==> src/rtl/rr_mux8_arbiter_if.sv <==
// ---------------------------------------------------------------------------
// rr_mux8_arbiter_if
//
// Purpose:
//   Bundles the request/data inputs and grant/select/mux outputs of the
//   8-source round-robin mux arbiter into one interface.
//
// Signals:
//   req   [7:0]  request per source, bit i = source i
//   din   [7:0]  data bits, din[i] belongs to source i
//   lock         hold the current grant past its tenure limit
//                (only present when RR_MUX8_LOCK_EN is defined)
//   gnt   [7:0]  registered one-hot grant, zero when idle
//   sel   [2:0]  registered binary index of the granted source
//   valid        registered, high while a grant is active
//   z            din[sel] while valid, otherwise 0
//
// Modports:
//   master  requester side: drives req/din(/lock), observes the results
//   slave   arbiter side: consumes req/din(/lock), drives the results
//
// Configuration macro: RR_MUX8_LOCK_EN
// ---------------------------------------------------------------------------
interface rr_mux8_arbiter_if;

    logic [7:0] req;
    logic [7:0] din;
`ifdef RR_MUX8_LOCK_EN
    logic       lock;
`endif
    logic [7:0] gnt;
    logic [2:0] sel;
    logic       valid;
    logic       z;

`ifdef RR_MUX8_LOCK_EN
    modport master (
        output req,
        output din,
        output lock,
        input  gnt,
        input  sel,
        input  valid,
        input  z
    );

    modport slave (
        input  req,
        input  din,
        input  lock,
        output gnt,
        output sel,
        output valid,
        output z
    );
`else
    modport master (
        output req,
        output din,
        input  gnt,
        input  sel,
        input  valid,
        input  z
    );

    modport slave (
        input  req,
        input  din,
        output gnt,
        output sel,
        output valid,
        output z
    );
`endif

endinterface

==> src/rtl/rr_mux8_arbiter.sv <==
// ---------------------------------------------------------------------------
// rr_mux8_arbiter
//
// Purpose:
//   Round-robin arbiter sharing an 8:1 one-bit mux among 8 requesters.
//   The winner's one-hot grant and binary select are registered, and the
//   selected data bit is driven out on z. A hold counter limits each
//   requester's tenure to MAX_HOLD consecutive cycles so that a source
//   that keeps requesting cannot starve the others.
//
// Parameters:
//   MAX_HOLD  maximum consecutive cycles one source keeps the grant (1..256)
//   HCW       hold counter width, derived from MAX_HOLD; leave at default
//
// Ports:
//   clk   single clock, rising edge
//   rst   asynchronous reset, active-high
//   bus   rr_mux8_arbiter_if.slave: req, din, (lock), gnt, sel, valid, z
//
// Configuration macro:
//   RR_MUX8_LOCK_EN  when defined, adds bus.lock; while a grant is active
//                    and lock is high, the tenure limit is not enforced
//                    (the hold counter saturates), but dropping the
//                    request still releases the grant.
// ---------------------------------------------------------------------------
module rr_mux8_arbiter #(
    parameter int unsigned MAX_HOLD = 4,
    parameter int unsigned HCW      = $clog2(MAX_HOLD) + 1
) (
    input  logic              clk,
    input  logic              rst,
    rr_mux8_arbiter_if.slave  bus
);

    typedef enum logic [0:0] {
        IDLE  = 1'b0,
        GRANT = 1'b1
    } state_t;

    localparam logic [HCW-1:0] HOLD_MAX = HCW'(MAX_HOLD);
    localparam logic [HCW-1:0] HOLD_ONE = HCW'(1);

    // Registered state
    state_t           state_q;
    logic [7:0]       gnt_q;
    logic [2:0]       sel_q;
    logic             valid_q;
    logic [2:0]       rr_ptr_q;
    logic [HCW-1:0]   hold_cnt_q;

    // Next-state values
    state_t           state_d;
    logic [7:0]       gnt_d;
    logic [2:0]       sel_d;
    logic             valid_d;
    logic [2:0]       rr_ptr_d;
    logic [HCW-1:0]   hold_cnt_d;

    // Arbitration results
    logic [2:0]       scan_start;
    logic [2:0]       cand;
    logic             pick_found;
    logic [2:0]       pick_idx;

    // Tenure decision for the current holder
    logic             hold_ok;
    logic             keep;

    // Round-robin scan. While idle the scan starts at the saved pointer;
    // while a grant is active it starts just past the current holder, so
    // a release or an expiry hands the grant on in the same edge and the
    // holder itself is only reached again after every other source has
    // been considered. The 3-bit index wraps 7->0 on its own.
    always_comb begin
        scan_start = (state_q == GRANT) ? (sel_q + 3'd1) : rr_ptr_q;
        pick_found = 1'b0;
        pick_idx   = 3'd0;
        cand       = 3'd0;
        for (int i = 0; i < 8; i++) begin
            cand = scan_start + 3'(i);
            if (!pick_found && bus.req[cand]) begin
                pick_found = 1'b1;
                pick_idx   = cand;
            end
        end
    end

    // The holder may keep the grant while it still requests and has
    // tenure left. With the lock option a held lock overrides the tenure
    // limit; the lock is only looked at while a grant is active because
    // the decision is only used in GRANT.
    always_comb begin
        hold_ok = (hold_cnt_q < HOLD_MAX);
`ifdef RR_MUX8_LOCK_EN
        hold_ok = hold_ok | bus.lock;
`endif
        keep = bus.req[sel_q] & hold_ok;
    end

    // Next-state and register-update logic. Everything holds by default;
    // a new grant always records the winner, points the round-robin
    // pointer just past it and restarts the tenure count at 1. When the
    // holder releases and nobody else asks, the arbiter drops to IDLE but
    // leaves sel on the last winner so an external mux stays steered.
    always_comb begin
        state_d    = state_q;
        gnt_d      = gnt_q;
        sel_d      = sel_q;
        valid_d    = valid_q;
        rr_ptr_d   = rr_ptr_q;
        hold_cnt_d = hold_cnt_q;

        case (state_q)
            IDLE: begin
                if (pick_found) begin
                    state_d    = GRANT;
                    gnt_d      = 8'd1 << pick_idx;
                    sel_d      = pick_idx;
                    valid_d    = 1'b1;
                    rr_ptr_d   = pick_idx + 3'd1;
                    hold_cnt_d = HOLD_ONE;
                end
            end

            GRANT: begin
                if (keep) begin
                    // Saturate so a locked holder never wraps the count
                    if (hold_cnt_q < HOLD_MAX) begin
                        hold_cnt_d = hold_cnt_q + HOLD_ONE;
                    end
                end else if (pick_found) begin
                    // Release with another requester, or expiry (the
                    // holder is still requesting, so a winner always
                    // exists and may be the holder itself)
                    gnt_d      = 8'd1 << pick_idx;
                    sel_d      = pick_idx;
                    valid_d    = 1'b1;
                    rr_ptr_d   = pick_idx + 3'd1;
                    hold_cnt_d = HOLD_ONE;
                end else begin
                    state_d    = IDLE;
                    gnt_d      = 8'd0;
                    valid_d    = 1'b0;
                    rr_ptr_d   = sel_q + 3'd1;
                    hold_cnt_d = '0;
                end
            end

            default: begin
                state_d    = IDLE;
                gnt_d      = 8'd0;
                sel_d      = 3'd0;
                valid_d    = 1'b0;
                rr_ptr_d   = 3'd0;
                hold_cnt_d = '0;
            end
        endcase
    end

    // State register. Reset clears the grant immediately and restarts
    // arbitration from source 0.
    always_ff @(posedge clk or posedge rst) begin
        if (rst) begin
            state_q    <= IDLE;
            gnt_q      <= 8'd0;
            sel_q      <= 3'd0;
            valid_q    <= 1'b0;
            rr_ptr_q   <= 3'd0;
            hold_cnt_q <= '0;
        end else begin
            state_q    <= state_d;
            gnt_q      <= gnt_d;
            sel_q      <= sel_d;
            valid_q    <= valid_d;
            rr_ptr_q   <= rr_ptr_d;
            hold_cnt_q <= hold_cnt_d;
        end
    end

    // Outputs. The mux bit is gated by valid so an idle arbiter drives 0
    // even though sel still points at the last winner.
    assign bus.gnt   = gnt_q;
    assign bus.sel   = sel_q;
    assign bus.valid = valid_q;
    assign bus.z     = valid_q ? bus.din[sel_q] : 1'b0;

endmodule

==> src/flat_wrapper.sv <==
// flat-port wrapper written by rule: the top's interface ports become plain ports
module rr_mux8_arbiter_flat 
#(
    parameter int unsigned MAX_HOLD = 4,
    parameter int unsigned HCW      = $clog2(MAX_HOLD) + 1
)
  (clk, rst, bus_req, bus_din, bus_gnt, bus_sel, bus_valid, bus_z);
  rr_mux8_arbiter_if bus_i ();
  input  logic clk;
  input  logic rst;
  input wire logic [$bits(bus_i.req)-1:0] bus_req;
  input wire logic [$bits(bus_i.din)-1:0] bus_din;
  output wire logic [$bits(bus_i.gnt)-1:0] bus_gnt;
  output wire logic [$bits(bus_i.sel)-1:0] bus_sel;
  output wire logic [$bits(bus_i.valid)-1:0] bus_valid;
  output wire logic [$bits(bus_i.z)-1:0] bus_z;
  assign bus_i.req = bus_req;
  assign bus_i.din = bus_din;
  assign bus_gnt = bus_i.gnt;
  assign bus_sel = bus_i.sel;
  assign bus_valid = bus_i.valid;
  assign bus_z = bus_i.z;
  rr_mux8_arbiter #(.MAX_HOLD(MAX_HOLD), .HCW(HCW)) u_core (.clk(clk), .rst(rst), .bus(bus_i));
endmodule
==> config.mk <==
export PLATFORM = asap7
export DESIGN_NAME = rr_mux8_arbiter_flat
export DESIGN_NICKNAME = d
export VERILOG_FILES = /design/src/rtl/rr_mux8_arbiter_if.sv /design/src/rtl/rr_mux8_arbiter.sv /design/src/flat_wrapper.sv
export SDC_FILE = /design/constraint.sdc
export NUM_CORES = 1
export LEC_CHECK = 0
export BUFFER_PORTS_ARGS = -buffer_cell BUFx2_ASAP7_75t_R
export CORE_AREA = 2 2 9.9 11.6
export CORNER = WC
export DETAILED_ROUTE_END_ITERATION = 8
export DIE_AREA = 0 0 11.9 13.6
export PLACE_DENSITY = 0.66
export SLEW_MARGIN = 40
export SYNTH_ARGS = -nofsm -noshare
export SYNTH_HDL_FRONTEND = slang
export SYNTH_SLANG_ARGS = --single-unit
==> constraint.sdc <==
# times in ps, capacitances in fF
create_clock -name clk -period 868 [get_ports clk]
set_input_delay 43.4 -clock clk [delete_from_list [all_inputs] [get_ports clk]]
set_output_delay 43.4 -clock clk [all_outputs]
set_load 3 [all_outputs]
== Word level (Yosys, flattened, before mapping) ==
Cells that the tools add are included.
Operators by class
  eq/ne operators: 3
  reduce and logical (&&, ||, !) cells: 16
  order comparisons: 10
  mux-type cells: 60
  shifts and indexed selects: 1
  add/subtract/negate cells: 10
  bitwise gates (word level): 2
Operators with widths (count)
  $mux W3: 17
  $lt A3 B4 Y1 const B: 9
  $bmux W1 S3: 10
  $mux W1: 24
  $mux W8: 3
  $pmux W3 S2: 3
  $pmux W8 S2: 1
  $add A3 B1 Y3 const B: 4
  $add A3 B3 Y3 const B: 4
  $shl A1 B3 Y8 const A: 1
  $logic_and A1 B1 Y1: 7
  $logic_not A1 Y1: 7
  $add A3 B2 Y3 const B: 2
  $pmux W1 S2: 2
  $reduce_and A2 Y1: 2
  $lt A3 B3 Y1 const B: 1
  $ne A3 B3 Y1 const B: 1
  $ne A2 B1 Y1 const B: 1
  $ne A2 B2 Y1 const B: 1
  $and A1 B1 Y1: 1
  $not A1 Y1: 1
Storage, ports and cells
  bits of input ports: 18
  output and inout port bits: 13
  bits in registers: 19

== Longest topological paths before layout ==
Gate-level depths: netlist of the first run.
  word-level depth: 30
  depth in mapped cells: 14
  gate-level depth less buffers: 10

== Worst setup path before layout of the first run ==
OpenSTA, ideal clock, no wires.
  path type: reg-to-reg
  start: reg u_core.sel_q[0] (netlist: u_core.bus.sel[0])
  end: reg u_core.gnt_q[4] (netlist: u_core.bus.gnt[4])
  buffers on the path: 3
  setup slack: 154.4 ps
  data arrival time: 674.5 ps
  setup time: 39.1 ps
  cell stages (with the launch flop): 14
  data required time: 828.9 ps
  period minus slack after synthesis: 713.6 ps
  cells stage by stage: DFFASRHQNx1 BUFx6f NOR3x1 OR3x1 NAND2x1 AND3x1 OR4x1 OR2x2 BUFx3 NOR3x1 OA33x2 BUFx3 OR3x1 OAI22x1
On the way
  longest elaborated chain between the ends: 30
Ends and longest elaborated chain
  start: declaration: line rr_mux8_arbiter.sv:46  | logic [2:0] sel_q;
  start signal: assignment: line rr_mux8_arbiter.sv:173  | sel_q <= sel_d;
  parallel branches: the longest is 30 deep, another holds $add A3 B1 Y3
  end signal: assignment: line rr_mux8_arbiter.sv:172  | gnt_q <= gnt_d;
  end: declaration: line rr_mux8_arbiter.sv:45  | logic [7:0] gnt_q;
Parallel ways; which one is timed is not known. The select of a mux whose other input is x is not followed.
A chain may end at the register's enable or synchronous reset.

== Worst setup path in the final report of the first run ==
Ends and elaborated chain as after synthesis.

==> impl_results.md, run 1 <==
* N_diodes at 0
* Area leader, netlist: DFFASRHQNx1
* Setup Buffers After CTS at 0
* Setup crit end kind: flop
* CTS root buf: BUFx2
* Iter 0 DRT Violations at 112
* CTS Sinks at 19
* Vias in the first global route at 2,429
* Area grow syn2layout at 12.93%
* Tightest Pin Transition at 126.7 ps
* CP Cell Sequence: BUFx2, OA21x2, OR3x1, NAND2x1, AND3x1, OR4x1, OR2x2, NOR3x1, OA33x2, OR3x1, OAI22x1
* Highest clock rate at 1262 MHz
* Total gr overflow at 0
* Drt pass-1 iters at 4
* Routability cong. at 0.6240
* Most used cell, CP: OR3x1
* Startpoint Class: flop
* Die Height at 13.60 um
* Crit-path max cell delay at 111 ps
* CTS tree: built
* Arrival time at the worst endpoint at 829 ps
* Synth top area cells: DFFASRHQNx1, OR3x1, OA21x2
* Crit path time final at 792.3 ps
* Site Rows at 34
* First-pass GRT wire length at 1155 um
* Commonest non-fill, non-tap cell in the layout: BUFx2
* Worst slew margin at 60.41%
* H-tree depth at 1
* Final hold viol count at 0
* Status: completed
* Inserted Clock Buffers at 3
* Final setup TNS at 0 ps
* IO Count at 31
* YS warnings at 1
* Tcrit/Tclk final at 91.27%
* # hold bufs at CTS at 1
* Largest delay share family, worst path: simple AND/OR/NAND/NOR gates
* Crit Path Class: reg -> reg
* Tot GR Track Use at 5.362%
* Bufs and invs on worst path at 1
* Yosys reg bits at 19
* Routed via count at 2,669
* Critical Path RT at 905 ps
* Avg Cell Area, Syn at 0.1199 sq um
* Port buffer count at 30
* # resized after CTS at 0
* Routed Wire Length at 721 um
* Hold WC Path Type: in -> async
* Clock Skew at 6.725 ps
* Post-Syn Area at 32.25 sq um
* CTS max path bufs at 2
* Crit-path slowest cell: DFFASRHQNx1
* Netlist cell types at 37
* Clk Latency, worst-skew pair at 67 ps
* Starting density of the core at 44.87%
* Crit path max fanout at 12
* Clk pin slew, worst setup/hold paths at 52 ps
* Pin count of the biggest net entering global routing at 20
* Commonest cells after routing, fill and taps aside: BUFx2, INVx1, OR3x1
* Final setup vio count at 0
* RSZ-0062 raised after global routing: false
* Nets at 328
* Vias per cell at 7.080
* Cells after Synth at 269
* DRC Markers at 0
* Post-DP HPWL at 599 um
* Share of cells above drive strength 1 at 34.30%
* Hold Slack at 18.64 ps
* Detail Route Antenna Nets at 0
* Max Cap Viol at 0
* Total core area at 71.88 sq um
* Top FF cell, synth: DFFASRHQNx1
* Drt wl/cell at 1.912 um
* Chip width at 11.90 um
* DIE AREA at 161.8 sq um
* Share of the synthesized area in the top cell type at 22.33%
* Slew Limit Fails at 0
* Register area share after synthesis at 22.33%
* Ys async rst share at 100.0%
## Yosys cell counts (all sizes together), types with 4 or more instances
library cell  instances
INV                  28
OR3                  27
DFFASRHQN            19
BUF                  17
NAND2                17
OA21                 17
AND3                 16
AND2                 14
AO21                 14
NOR2                 12
OA211                11
OR2                  10
AO32                  8
NOR3                  8
AOI21                 7
OAI21                 5
OR4                   5
XNOR2                 5
AO221                 4
AOI22                 4
OAI22                 4
## through the flow
stage	std cells	area [sq um]	utilization (%)	worst slack, ps
2_1_floorplan	287	33.04	-	154.4
3_3_place_gp	372	35.91	49.96	93.21
3_5_place_dp	372	35.93	49.98	87.77
4_1_cts	377	36.42	50.67	83.43
5_1_grt	377	36.42	50.67	54.99
6_report	377	36.42	50.67	75.75
## metal layers
| layer | wire (um) | track usage, % | share of wire, % |
|---|---|---|---|
| M2 | 245 | 10.54 | 34 |
| M3 | 393 | 12.28 | 55 |
| M4 | 56 | 1.437 | 7.8 |
| M5 | 26 | 1.403 | 3.6 |
| M6 | 0 | 0 | 0 |
| M7 | 0 | 0 | 0 |
## sequential cells by signal, indices dropped and copies added (netlist names)
name / flops
u_core.rr_ptr_q: 3
u_core.bus.gnt: 8
u_core.hold_cnt_q: 3
u_core.bus.valid: 1
u_core.bus.sel: 3
u_core.state_q: 1
## path summary, 6_finish.rpt
kind	startpoint	cells after the start	slack, ps	endpoint
worst max register to register	u_core.bus.sel[0]$_DFFE_PP0P_	11	76	u_core.bus.gnt[4]$_DFFE_PP0P_
worst min register to register	u_core.bus.gnt[4]$_DFFE_PP0P_	1	84	u_core.bus.gnt[4]$_DFFE_PP0P_
max in group asynchronous	rst	3	811	u_core.bus.sel[2]$_DFFE_PP0P_
worst min-delay path	rst	3	19	u_core.bus.gnt[3]$_DFFE_PP0P_
worst max-delay path	u_core.bus.sel[0]$_DFFE_PP0P_	11	76	u_core.bus.gnt[4]$_DFFE_PP0P_
min in group clk	u_core.bus.gnt[4]$_DFFE_PP0P_	1	84	u_core.bus.gnt[4]$_DFFE_PP0P_
## worst register-to-register path, stage delays in order, from the launching register on
cell and delay [ps]:
DFFASRHQNx1 111, BUFx2 67, OA21x2 51, OR3x1 67, NAND2x1 67, AND3x1 77, OR4x1 53, OR2x2 56
NOR3x1 33, OA33x2 91, OR3x1 64, OAI22x1 27
## cell type report
class	count	area [sq um]
Fill cell	389	35.46
Timing Repair Buffer	35	2.624
Clock buffer	4	0.4228
Tie cell	19	0.8311
Sequential cell	19	7.203
Multi-Input combinational cell	204	22.12
Tap cell	68	1.983
Inverter	28	1.239
## kinds of logic (layout without fill, tap and decap cells)
group | Yosys count | in the layout | synth area share [%]
compound gates | 85 | 85 | 32.14
xor+xnor | 5 | 5 | 2.532
buf+inv | 45 | 67 | 8.951
flops | 19 | 19 | 22.33
other cells | 1 | 19 | 0.1356
simple gates | 114 | 114 | 33.91
Power of run 1 is not shown: default switching activity piles up to over one toggle a cycle in this logic, so the estimate is an artifact.
==> run 2, diff against run 1 <==
MAX_ROUTING_LAYER = M5   (was not set)
==> impl_results.md, run 2 (synthesis gave the netlist of run 1 again) <==
* Status: completed
* RR Startpoint: u_core.bus.sel[0]$_DFFE_PP0P_
* Max FFs per register at 8
* Tightest Pin Transition at 123.5 ps
* Inserted Clock Buffers at 3
* CTS max path bufs at 2
* Iter 0 DRT Violations at 97
* N_diodes at 0
* Clk pin slew, worst setup/hold paths at 51 ps
* First-pass GRT wire length at 1166 um
* Vias in the first global route at 2,473
* Startpoint Class: flop
* Crit path time final at 794.9 ps
* Commonest non-fill, non-tap cell in the layout: BUFx2
* Setup Buffers After CTS at 0
* Total core area at 71.88 sq um
* DIE AREA at 161.8 sq um
* Clock Skew at 6.162 ps
* Fillers at 415
* Crit path max fanout at 12
* Pin count of the biggest net entering global routing at 20
* Slew Limit Fails at 0
* Drt wl/cell at 1.942 um
* Final setup TNS at 0 ps
* Critical Path RT at 906 ps
* CTS root buf: BUFx2
* Die Height at 13.60 um
* Port buffer count at 30
* Arrival time at the worst endpoint at 833 ps
* H-tree depth at 1
* Final setup vio count at 0
* # hold bufs at CTS at 1
* Site Rows at 34
* Nets at 328
* IO Count at 31
* Routability cong. at 0.7199
* Routed via count at 2,716
* Detail Route Antenna Nets at 0
* Worst reg2reg setup slack at 73 ps
* Share of cells above drive strength 1 at 34.30%
* Tot GR Track Use at 7.129%
* Vias per cell at 7.204
* Highest clock rate at 1258 MHz
* Area grow syn2layout at 12.93%
* CTS Sinks at 19
* Hold Slack at 19.92 ps
* # resized after CTS at 0
* Total gr overflow at 0
* Final Util at 50.67%
* Crit Path Class: reg -> reg
* DRC Markers at 0
* RSZ-0062 raised after global routing: false
* Worst slew margin at 61.42%
* R2r endpoint: u_core.bus.gnt[6]$_DFFE_PP0P_
* CTS tree: built
* Starting density of the core at 44.87%
* Chip width at 11.90 um
* Commonest cells after routing, fill and taps aside: BUFx2, INVx1, OR3x1
* Routed Wire Length at 732 um
* Max Cap Viol at 0
* Post-DP HPWL at 603.5 um
* Hold WC Path Type: in -> async
* Setup crit end kind: flop
* Clk Latency, worst-skew pair at 68 ps
* Drt pass-1 iters at 4
* Final hold viol count at 0
* Tcrit/Tclk final at 91.58%
* Worst-case reg-to-reg path depth at 11
==> run 2: cell counts in the layout (fill, tap and decap cells not counted) <==
Identical to the previous run, type by type.
==> run 2: routing by layer <==
layer / vias to the layer above / routed length, um / track usage [%]
M1: 1035 / - / -
M2: 1476 / 246 / 10.94
M3: 175 / 392 / 12.13
M4: 30 / 59 / 1.412
M5: 0 / 33 / 1.811
M6: 0 / 0 / -
M7: - / 0 / -
==> run 2: worst max-delay path by stage <==
| stage | start | endpoint | slack (ps) | cells after the start |
|---|---|---|---|---|
| finish | u_core.bus.sel[0]$_DFFE_PP0P_ | u_core.bus.gnt[6]$_DFFE_PP0P_ | 73 | 11 |
| global route | u_core.state_q$_DFF_PP0_ | u_core.bus.gnt[7]$_DFFE_PP0P_ | 53 | 11 |
| detailed placement | u_core.bus.sel[0]$_DFFE_PP0P_ | u_core.bus.gnt[7]$_DFFE_PP0P_ | 91 | 11 |
| global placement | u_core.bus.sel[0]$_DFFE_PP0P_ | u_core.bus.gnt[4]$_DFFE_PP0P_ | 93 | 11 |
| floorplan | u_core.bus.sel[0]$_DFFE_PP0P_ | u_core.bus.gnt[4]$_DFFE_PP0P_ | 154 | 13 |
| CTS | u_core.bus.sel[0]$_DFFE_PP0P_ | u_core.bus.gnt[7]$_DFFE_PP0P_ | 84 | 11 |
==> run 2: critical path: stages, from the launching register on <==
cell         delay [ps]
DFFASRHQNx1         111
BUFx2                66
OA21x2               50
OR3x1                67
NAND2x1              65
AND3x1               76
OR4x1                53
OR2x2                57
NOR3x1               33
OA33x2               91
OR3x1                63
OAI22x1              26
==> run 2: metrics by stage <==
step	instance area (sq um)	instances	setup WS, ps
3_3_place_gp	35.91	372	93.48
2_1_floorplan	33.04	287	154.4
3_5_place_dp	35.93	372	91.10
4_1_cts	36.42	377	83.77
5_1_grt	36.42	377	53.29
6_report	36.42	377	73.12
==> run 2: layout make-up <==
type	count	area (sq um)	share of cell area (%)
timing repair buffer	35	2.624	7.206
sequential	19	7.203	19.78
tap	68	1.983	5.444
multi-input combinational	204	22.12	60.73
clock buffer	4	0.4228	1.161
inverter	28	1.239	3.403
tie	19	0.8311	2.282
Power of run 2 is left out for the same reason.
==> run 3, diff against run 2 <==
PLACE_DENSITY = not set   (was 0.66)
==> impl_results.md, run 3 (synthesis gave the netlist of run 1 again) <==
* Pin count of the biggest net entering global routing at 20
* IO Count at 31
* Busiest grt layer: M3
* H-tree depth at 1
* Routed Wire Length at 736 um
* CTS Sinks at 19
* Routability cong. at 0.6275
* Tcrit/Tclk final at 93.83%
* RSZ-0062 raised after global routing: false
* Starting density of the core at 44.87%
* Hold Slack at 17.98 ps
* Iter 0 DRT Violations at 79
* Commonest cells after routing, fill and taps aside: BUFx2, INVx1, OR3x1
* Final hold viol count at 0
* N_diodes at 0
* Tot GR Track Use at 7.111%
* CTS max path bufs at 2
* Crit Path Class: reg -> reg
* Clock Skew at 8.344 ps
* Arrival time at the worst endpoint at 881 ps
* Share of cells above drive strength 1 at 34.30%
* First-pass GRT wire length at 1158 um
* Worst slew margin at 47.04%
* Nets at 328
* Chip width at 11.90 um
* GR Util M3 at 12.64%
* Max FFs per register at 8
* # placed instances at 372
* M3 WL at 400 um
* Setup crit end kind: flop
* Hold WC Path Type: in -> async
* Site Rows at 34
* Vias per cell at 6.963
* Post-DP HPWL at 618.3 um
* Clk Latency, worst-skew pair at 68 ps
* Clk pin slew, worst setup/hold paths at 50 ps
* DRC Markers at 0
* Drt pass-1 iters at 3
* Crit path max fanout at 14
* Setup ws final at 53.53 ps
* CTS root buf: BUFx2
* Worst reg2reg setup slack at 54 ps
* Final setup vio count at 0
* Slew Limit Fails at 0
* Status: completed
* Final setup TNS at 0 ps
* GR Util M2 at 10.31%
* Vias in the first global route at 2,405
* Inserted Clock Buffers at 3
* Routed via count at 2,625
* # resized after CTS at 0
* Startpoint Class: flop
* Max Cap Viol at 0
* Detail Route Antenna Nets at 0
* WL M4 at 36 um
* Crit path time final at 814.5 ps
* Highest clock rate at 1228 MHz
* Setup Buffers After CTS at 0
* DRT M2 WL at 254 um
* M4 usage at 0.8319%
* DIE AREA at 161.8 sq um
* Area grow syn2layout at 12.30%
* Pre-CTS WS at 64.99 ps
* Port buffer count at 30
* Drt wl/cell at 1.952 um
* Total core area at 71.88 sq um
* Tightest Pin Transition at 169.5 ps
* Die Height at 13.60 um
* Commonest non-fill, non-tap cell in the layout: BUFx2
* CTS tree: built
* Non-filler cells, final at 377
* Total gr overflow at 0
* Critical Path RT at 934 ps
[run 3: cell types whose count changed in the layout (fill, tap and decap cells not counted)]
cell / previous run / this run
BUFx10: 1 / 0
BUFx6f: 1 / 0
BUFx2: 37 / 39
[run 3: metal layers]
layer	share of wire (%)	vias up
M1	-	1036
M2	35	1423
M3	54	129
M4	4.9	37
M5	6.0	0
M6	0	0
M7	0	-
[run 3: final cells by class]
class / instances / area (sq um)
tie: 19 / 0.8311
tap: 68 / 1.983
multi-input combinational: 204 / 22.12
fill: 417 / 35.66
sequential: 19 / 7.203
timing repair buffer: 35 / 2.552
clock buffer: 4 / 0.2916
inverter: 28 / 1.239
[run 3: worst max-delay path: stages, from the launching register on]
cell	delay (ps)
DFFASRHQNx1	159
INVx1	59
AO21x1	98
OR3x1	72
AND3x1	41
OR4x1	79
OR5x1	110
OR2x6	60
NAND2x2	43
NOR2x1	36
AO32x1	52
[run 3: path summary, 6_finish.rpt]
kind | end | startpoint | depth (start not counted)
setup / recovery | u_core.bus.gnt[5]$_DFFE_PP0P_ | u_core.state_q$_DFF_PP0_ | 10
hold / removal | u_core.bus.gnt[0]$_DFFE_PP0P_ | rst | 3
setup reg to reg | u_core.bus.gnt[5]$_DFFE_PP0P_ | u_core.state_q$_DFF_PP0_ | 10
hold reg to reg | u_core.hold_cnt_q[2]$_DFFE_PP0P_ | u_core.hold_cnt_q[2]$_DFFE_PP0P_ | 1
max in group asynchronous | u_core.bus.sel[0]$_DFFE_PP0P_ | rst | 3
min in group clk | u_core.hold_cnt_q[2]$_DFFE_PP0P_ | u_core.hold_cnt_q[2]$_DFFE_PP0P_ | 1
[run 3: through the flow]
step	instance area [sq um]	utilization, %
after floorplan	33.04	-
after global placement	35.84	49.86
after detailed placement	35.85	49.88
after CTS	36.22	50.39
after global routing	36.22	50.39
final	36.22	50.39
[run 3: timing repair]
action                                  CTS  global route
endpoints found under the setup margin    0             0
endpoints found under the hold margin    19             0
hold buffers                              1             0
Power of run 3 is left out for the same reason.
